## src/rtl/router_pkg.sv

```systemverilog
// Shared router types: flit layout, flit/port/state encodings and common sizes.
package router_pkg;
    localparam int FLIT_SIZE     = 19;
    localparam int NUM_OF_FLITS  = 4;
    localparam int NUM_OF_INPUTS = 5;
    localparam int DATA_W        = 16;

    typedef enum logic [1:0] {
        NONE_FLIT = 2'd0,
        HEAD_FLIT = 2'd1,
        BODY_FLIT = 2'd2,
        TAIL_FLIT = 2'd3
    } FLIT_TYPE_t;

    typedef struct packed {
        logic              valid;
        FLIT_TYPE_t        flit_type;
        logic [DATA_W-1:0] data;
    } FLIT_t;

    typedef enum logic [1:0] {
        IDLE    = 2'd0,
        ROUTING = 2'd1,
        ACTIVE  = 2'd2,
        WAITING = 2'd3
    } GLOBAL_STATE_t;

    typedef enum logic [2:0] {
        LOCAL = 3'd0,
        NORTH = 3'd1,
        SOUTH = 3'd2,
        EAST  = 3'd3,
        WEST  = 3'd4
    } PORT_T;

    function automatic logic is_head(FLIT_t f);
        return f.valid && (f.flit_type == HEAD_FLIT);
    endfunction
endpackage

```

## src/rtl/rr_arbiter.sv

```systemverilog
// N-way round-robin arbiter: one-hot grant to the first requester at or above ptr, wrapping.
module rr_arbiter #(
    parameter int N     = 5,
    parameter int PTR_W = (N > 1) ? $clog2(N) : 1
) (
    input  logic [N-1:0]     req,
    input  logic [PTR_W-1:0] ptr,
    output logic [N-1:0]     gnt
);
    logic [PTR_W-1:0] idx;
    logic             found;

    always_comb begin
        gnt   = '0;
        found = 1'b0;
        idx   = '0;
        for (int k = 0; k < N; k++) begin
            idx = PTR_W'((int'(ptr) + k) % N);
            if (!found && req[idx]) begin
                gnt[idx] = 1'b1;
                found    = 1'b1;
            end
        end
    end
endmodule

```

## src/rtl/output_port_allocator.sv

```systemverilog
// Per-output switch allocator: round-robin packet grant, held head to tail, flit mux onto the link.
module output_port_allocator
    import router_pkg::*;
#(
    parameter int N_IN = NUM_OF_INPUTS
) (
    input  logic                      clk,
    input  logic                      rst,
    input  logic [N_IN-1:0]           in_req,
    input  logic [N_IN*FLIT_SIZE-1:0] in_flit,
    output logic [N_IN-1:0]           in_ack,
    output logic [FLIT_SIZE-1:0]      out_flit,
    output logic                      out_valid,
    input  logic                      out_ready,
    output logic [N_IN-1:0]           grant,
    output logic [1:0]                state_o,
    output logic                      proto_err
);
    localparam int         PTR_W    = (N_IN > 1) ? $clog2(N_IN) : 1;
    localparam logic [1:0] LAST_PTR = 2'(NUM_OF_FLITS - 1);

    GLOBAL_STATE_t    state_q, state_d;
    logic [N_IN-1:0]  grant_q, grant_d;
    logic [PTR_W-1:0] rr_ptr_q, rr_ptr_d;
    logic [1:0]       flit_ptr_q, flit_ptr_d;
    logic             proto_err_q, proto_err_d;

    FLIT_t            flits [N_IN];
    logic [N_IN-1:0]  eligible, arb_gnt;
    FLIT_t            g_flit;
    logic             g_req;
    logic [PTR_W-1:0] g_idx;
    logic             xfer, is_tail, mid_type_err, frame_err, release_pkt;

    always_comb begin
        for (int i = 0; i < N_IN; i++) begin
            flits[i]    = FLIT_t'(in_flit[i*FLIT_SIZE +: FLIT_SIZE]);
            eligible[i] = in_req[i] && is_head(flits[i]);
        end
    end

    rr_arbiter #(.N(N_IN), .PTR_W(PTR_W)) u_arb (
        .req (eligible),
        .ptr (rr_ptr_q),
        .gnt (arb_gnt)
    );

    // Owner select; everything collapses to zero while no grant is held.
    always_comb begin
        g_flit = '0;
        g_req  = 1'b0;
        g_idx  = '0;
        for (int i = 0; i < N_IN; i++) begin
            if (grant_q[i]) begin
                g_flit = flits[i];
                g_req  = in_req[i];
                g_idx  = PTR_W'(i);
            end
        end
    end

    always_comb begin
        out_valid    = g_req && g_flit.valid;
        xfer         = out_valid && out_ready;
        is_tail      = (g_flit.flit_type == TAIL_FLIT);
        mid_type_err = ((g_flit.flit_type == HEAD_FLIT) || (g_flit.flit_type == NONE_FLIT))
                       && ((flit_ptr_q == 2'd1) || (flit_ptr_q == 2'd2));
        frame_err    = xfer && ((is_tail && (flit_ptr_q != LAST_PTR))
                                || (!is_tail && (flit_ptr_q == LAST_PTR))
                                || mid_type_err);
        release_pkt  = xfer && (is_tail || (flit_ptr_q == LAST_PTR));
    end

    always_ff @(posedge clk) begin
        if (rst) begin
            state_q     <= IDLE;
            grant_q     <= '0;
            rr_ptr_q    <= '0;
            flit_ptr_q  <= '0;
            proto_err_q <= 1'b0;
        end else begin
            state_q     <= state_d;
            grant_q     <= grant_d;
            rr_ptr_q    <= rr_ptr_d;
            flit_ptr_q  <= flit_ptr_d;
            proto_err_q <= proto_err_d;
        end
    end

    always_comb begin
        state_d     = state_q;
        grant_d     = grant_q;
        rr_ptr_d    = rr_ptr_q;
        flit_ptr_d  = flit_ptr_q;
        proto_err_d = frame_err;
        case (state_q)
            IDLE: begin
                if (|eligible) begin
                    grant_d = arb_gnt;
                    state_d = ACTIVE;
                end
            end
            ACTIVE: begin
                if (release_pkt) begin
                    grant_d    = '0;
                    state_d    = IDLE;
                    flit_ptr_d = '0;
                    rr_ptr_d   = (g_idx == PTR_W'(N_IN - 1)) ? '0 : g_idx + 1'b1;
                end else if (xfer) begin
                    flit_ptr_d = flit_ptr_q + 2'd1;
                end
            end
            default: begin
                state_d    = IDLE;
                grant_d    = '0;
                flit_ptr_d = '0;
            end
        endcase
    end

    // WAITING is derived from the live handshake, not stored.
    always_comb begin
        grant     = grant_q;
        proto_err = proto_err_q;
        in_ack    = xfer ? grant_q : '0;
        out_flit  = g_flit;
        if (state_q == IDLE)
            state_o = IDLE;
        else if (out_valid && !out_ready)
            state_o = WAITING;
        else
            state_o = ACTIVE;
    end
endmodule

```

## config.mk

```make
export PLATFORM = asap7
export DESIGN_NAME = output_port_allocator
export DESIGN_NICKNAME = d
export VERILOG_FILES = /design/src/rtl/router_pkg.sv /design/src/rtl/rr_arbiter.sv /design/src/rtl/output_port_allocator.sv
export SDC_FILE = /design/constraint.sdc
export NUM_CORES = 1
export LEC_CHECK = 0
export ABC_AREA = 1
export BUFFER_PORTS_ARGS = -buffer_cell BUFx2_ASAP7_75t_R
export CAP_MARGIN = 20
export CORE_AREA = 0.5 0.5 10 10.2
export CORNER = WC
export DETAILED_ROUTE_END_ITERATION = 8
export DIE_AREA = 0 0 10.5 10.7
export PLACE_DENSITY = 0.69
export RECOVER_POWER = 25
export SLEW_MARGIN = 0
export SYNTH_ARGS = -nofsm -noshare
export SYNTH_HDL_FRONTEND = slang
export SYNTH_SLANG_ARGS = --single-unit
```

## constraint.sdc

```tcl
# times in ps, capacitances in fF
create_clock -name clk -period 1695 [get_ports clk]
set_input_delay 508.5 -clock clk [delete_from_list [all_inputs] [get_ports clk]]
set_output_delay 508.5 -clock clk [all_outputs]
set_load 1 [all_outputs]
```

Word-level counts from Yosys, hierarchy flattened. Index checks and enable logic that the tools add are counted.

RAM bits: 0. Output and inout bits: 33. Input bits: 103. Memories kept: 0. Latch bits: 0. ROM bits: 0. Register bits after elaboration: 13. Logic and storage cells: 147.

Multiplexer cells: 56. Reduce and logical (&&, ||, !) cells: 44. Multipliers: 0. Add/subtract/negate cells: 6. Bitwise logic cells: 5. Equal/unequal tests: 16. Div/mod/pow operators: 5. Shift-type cells: 0. Magnitude comparators: 10.

Operator list (number): modulo 32 x 4 -> 32 bit (second input constant) (4); 2-to-1 mux 19 bit (5); 2-to-1 mux 5 bit (8); modulo 4 x 4 -> 32 bit (second input constant) (1); logical AND 1 bit (27); 2-to-1 mux 1 bit (21); less-than comparator 3 x 4 -> 1 bit (second input constant) (5); OR 5 bit (4); binary-select mux 1 bit (select 3 bit) (5); demux 1 bit (select 3 bit) (5); greater-or-equal comparator 3 x 1 -> 1 bit (second input constant) (5); == test 2 x 1 -> 1 bit (second input constant) (7); 2-to-1 mux 3 bit (4); 2-to-1 mux 2 bit (5); one-hot mux 5 bit (2 select lines) (1); adder 3 x 2 -> 4 bit (second input constant) (2); == test 2 bit (second input constant) (4); one-hot mux 2 bit (2 select lines) (2); zero test 1 bit (6); != test 2 bit (second input constant) (3); AND reduction 2 bit (3); logical OR 1 bit (5); OR reduction 5 bit (1); adder 3 x 1 -> 4 bit (second input constant) (1); 7 further kinds (8).

Logic depth before layout (Yosys ltp).
Depth in word-level cells: 20. Depth in mapped cells: 14. Mapped depth without buffers: 14.

Hierarchy. Synthesis repeated with hierarchy kept, for this count alone.

Cells, all modules: 339. Area, all modules: 36.756 um^2.

Modules (own cells, without submodules): output_port_allocator (seq. area each 3.499 um^2, area an instance 22.905 um^2, cells each 209, instances 1); rr_arbiter (seq. area each 0.000 um^2, area an instance 13.851 um^2, cells each 130, instances 1).

Worst setup path after synthesis. No wires, ideal clock.

Kind: input-to-output. Start point: input port in_req[2]. End point: output port in_ack[0]. Path slack: 478.2 ps. Stages: 6. Buffers on the path: 0. Required time: 1186.5 ps. Arrival: 708.2 ps. Path through: AO22x1 AO21x1 AO21x1 NAND2x1 NOR2x1 AND2x2.

Word-level cells in the longest chain between the ends: 6.

Ends and longest elaborated chain: start, declared (RTL line output_port_allocator.sv:9) `input logic [N_IN-1:0] in_req,`; 2-to-1 mux 1 bit (3 in series) (RTL line output_port_allocator.sv:54) `if (grant_q[i]) begin`; logical AND 1 bit (RTL line output_port_allocator.sv:63) `out_valid = g_req && g_flit.valid;`; logical AND 1 bit (RTL line output_port_allocator.sv:64) `xfer = out_valid && out_ready;`; 2-to-1 mux 5 bit (RTL line output_port_allocator.sv:125) `in_ack = xfer ? grant_q : '0;`; end, declared (RTL line output_port_allocator.sv:11) `output logic [N_IN-1:0] in_ack,`.

Every way passes these cells.

Final worst setup path.
Start point: input port in_req[2]. End point: output port in_ack[2].

Same word-level chain as after synthesis.

==> impl_metrics.json <==
{
  "status": "complete, no violations",
  "min_period_ps": 1302,
  "ys_ff_latch": 12,
  "p_switching_mw": 0.00703,
  "seq_area_um2": 3.50,
  "via_per_inst": 6.65,
  "vias": 3478,
  "crit_path_max_fanout": 6,
  "synth.most_common_cell": "NAND2x1",
  "dr.pass1.iters": 4,
  "path_delay_family": "compound AO/OA/AOI/OAI gates",
  "drive_gt1_frac": 0.395,
  "switching_share": 0.330,
  "grt-ovfl-total": 0,
  "power_frac_comb": 0.504,
  "fin_cells": 523,
  "slew_headroom": 0.263,
  "share_clk_of_total_power": 0.163,
  "rsz0062_at_grt": "false",
  "postSynthCellCount": 331,
  "port-buffer-count": 135,
  "synth.largest_area_cell": "NAND2x1",
  "cts_buffer_depth": 2,
  "setup_viol": 0,
  "end_kind": "output pin",
  "post-place-cells": 520,
  "place.gp.congestion": 0.545,
  "path_clk_slew_ps": 35,
  "wire_per_inst_um": 1.85,
  "synthesis.nets": 434,
  "gr-usage-all-layers": 0.104,
  "cts_setup_buffers": 0,
  "cts_resized": 0,
  "path_cells": "BUFx2 -> AO22x1 -> AO21x1 -> AO21x1 -> NAND2x1 -> NOR2x1 -> AND2x2 -> BUFx2",
  "start_kind": "input pin",
  "die_w_um": 10.5,
  "p_int_mw": 0.0136,
  "powerDensity_nw_per_um2": 470,
  "dieHeight_um": 10.7,
  "synth_top_area_frac": 0.111,
  "syn_to_final_growth_pct": 31.0,
  "wl_um": 967,
  "ys_warn_count": 1,
  "post-route-period-util": 0.768,
  "clk_latency_ps": 60,
  "synth_flop_cell": "DFFHQNx1",
  "io_pins": 136,
  "detail-route-antenna-nets": 0,
  "clock_skew_ps": 5.10,
  "finalMaxSlewViolations": 0,
  "multi_input_area_um2": 27.7,
  "hold_viol": 0,
  "synth_top_cells_by_count": "44 x NAND2x1, 42 x INVx1, 28 x OAI21x1",
  "n_antenna_cell": 0,
  "power_leakage_nw": 630,
  "critPathKind": "in -> out",
  "hold_buffers": 0,
  "tightest_slew_ps": 236,
  "initial_core_util": 0.388,
  "dpl_cell_area_um2": 45.2,
  "worst_hold_path_type": "reg -> reg",
  "ys_seq_area_frac": 0.101,
  "p_seq_frac": 0.333,
  "fp-row-count": 35,
  "grt_pass1_wl_um": 1520,
  "vdd.ir_drop.worst_v": 0.000186,
  "numCtsBuffers": 3,
  "max_freq_mhz": 768,
  "yosys-top-cells-area": "NAND2x1 11%, DFFHQNx1 10%, OAI21x1 9.4%, AO22x1 9.1%, AOI21x1 8.8%",
  "slowest_delay_ps": 43,
  "grt_pass1_vias": 3209,
  "fin_setup_tns_ps": 0,
  "critPathBufInv": 2,
  "drtIter0Drc": 44,
  "synthArstFlopShare": 0,
  "die_area_um2": 112,
  "crit_path_top_delay_cell": "AND2x2",
  "root_buffer": "BUFx2",
  "maxCapViolCount": 0,
  "dp_hpwl_um": 803,
  "cts_max_level": 1,
  "synth.cell_area_um2": 34.6,
  "syn-mean-instance-area_um2": 0.105,
  "finalNetCount": 558,
  "yosysUniqueCellTypes": 32,
  "grt_max_degree": 24,
  "coreArea_um2": 89.3,
  "cts_tree": "built",
  "cts_sinks": 12,
  "fin_area_um2": 45.4,
  "worstPathRequired_ps": 1187,
  "crit_arrival_ps": 794,
  "drc_errors": 0,
  "nFillCells": 505
}
==> path summary, 6_finish.rpt <==
kind,depth (start not counted),slack [ps],start,to
max,8,393,in_req[2],in_ack[2]
min,1,104,flit_ptr_q[0],flit_ptr_q[0]
max reg2reg,11,953,grant[2],rr_ptr_q[1]
min reg2reg,1,104,flit_ptr_q[0],flit_ptr_q[0]
==> final cells by class <==
cell class              count  area share
repair buffers            136       0.219
flip-flops and latches     12      0.0771
clock buffers               3     0.00482
multi-input cells         257       0.610
well taps                  70      0.0450
inverters                  45      0.0443
==> layer usage <==
| layer | routed length [um] | share of wire | up-vias | track usage |
|---|---|---|---|---|
| M7 | 0 | 0 | - | 0 |
| M6 | 0 | 0 | 0 | 0 |
| M5 | 52 | 0.054 | 0 | 0.0282 |
| M4 | 134 | 0.14 | 68 | 0.0332 |
| M3 | 442 | 0.46 | 256 | 0.208 |
| M2 | 338 | 0.35 | 1764 | 0.232 |
| M1 | - | - | 1390 | - |
==> power groups by stage <==
stage	sequential (mW)	combinational [mW]	clock [mW]
after CTS	0.00709	0.0107	0.00348
after detailed placement	0.00734	0.0107	0
after global placement	0.00734	0.0106	0
after global routing	0.00710	0.0112	0.00374
after floorplan	0.00716	0.00606	0
final	0.00708	0.0107	0.00348
==> layout by cell type (no fill, tap or decap) <==
cell type,count
AND5x1,1
OA21x2,3
OAI21x1,28
INVx2,3
XNOR2x2,2
BUFx2,139
XOR2x2,1
AO22x1,24
NAND3x1,6
AOI211x1,1
NAND3x2,1
INVx1,42
AO32x1,1
NAND2x1,44
NAND2x2,2
NOR3x1,3
OR2x2,2
OAI22x1,2
AO21x1,26
AO221x1,12
DFFHQNx1,12
AND2x2,23
AOI21x1,26
AND4x1,2
AOI22x1,3
AND3x1,15
NOR2x1,24
OR3x1,2
NOR2x2,3
==> flip-flops by register name (all words and copies together) (netlist names) <==
register,cells
grant,5
rr_ptr_q,3
flit_ptr_q,2
proto_err,1
state_q,1
==> cell families (layout without fill, tap and decap cells) <==
logic type,Yosys count,count (layout),share of synthesized area
compound gates,126,126,0.427
xor+xnor,3,3,0.0139
buf+inv,62,184,0.0997
flops,12,12,0.101
simple gates,128,128,0.358
==> worst reg2reg max path, stage by stage, from the launching register on <==
cell and delay, ps:
DFFHQNx1 100, INVx1 122, NOR2x1 154, AOI22x1 49, OA21x2 42, INVx1 13
AOI22x1 21, AND2x2 46, OAI21x1 31, NAND2x1 59, NAND2x1 51, OAI22x1 31
==> metrics by stage <==
stage               total power, mW  setup WS, ps  hold WS (ps)  utilization
floorplan                    0.0132           478          98.9            -
global placement             0.0180           399           103        0.506
detailed placement           0.0181           395           104        0.506
CTS                          0.0213           395           105        0.508
global route                 0.0221           385           110        0.508
finish                       0.0213           393           104        0.508
Note: power is estimated with default switching activity, not from simulation.
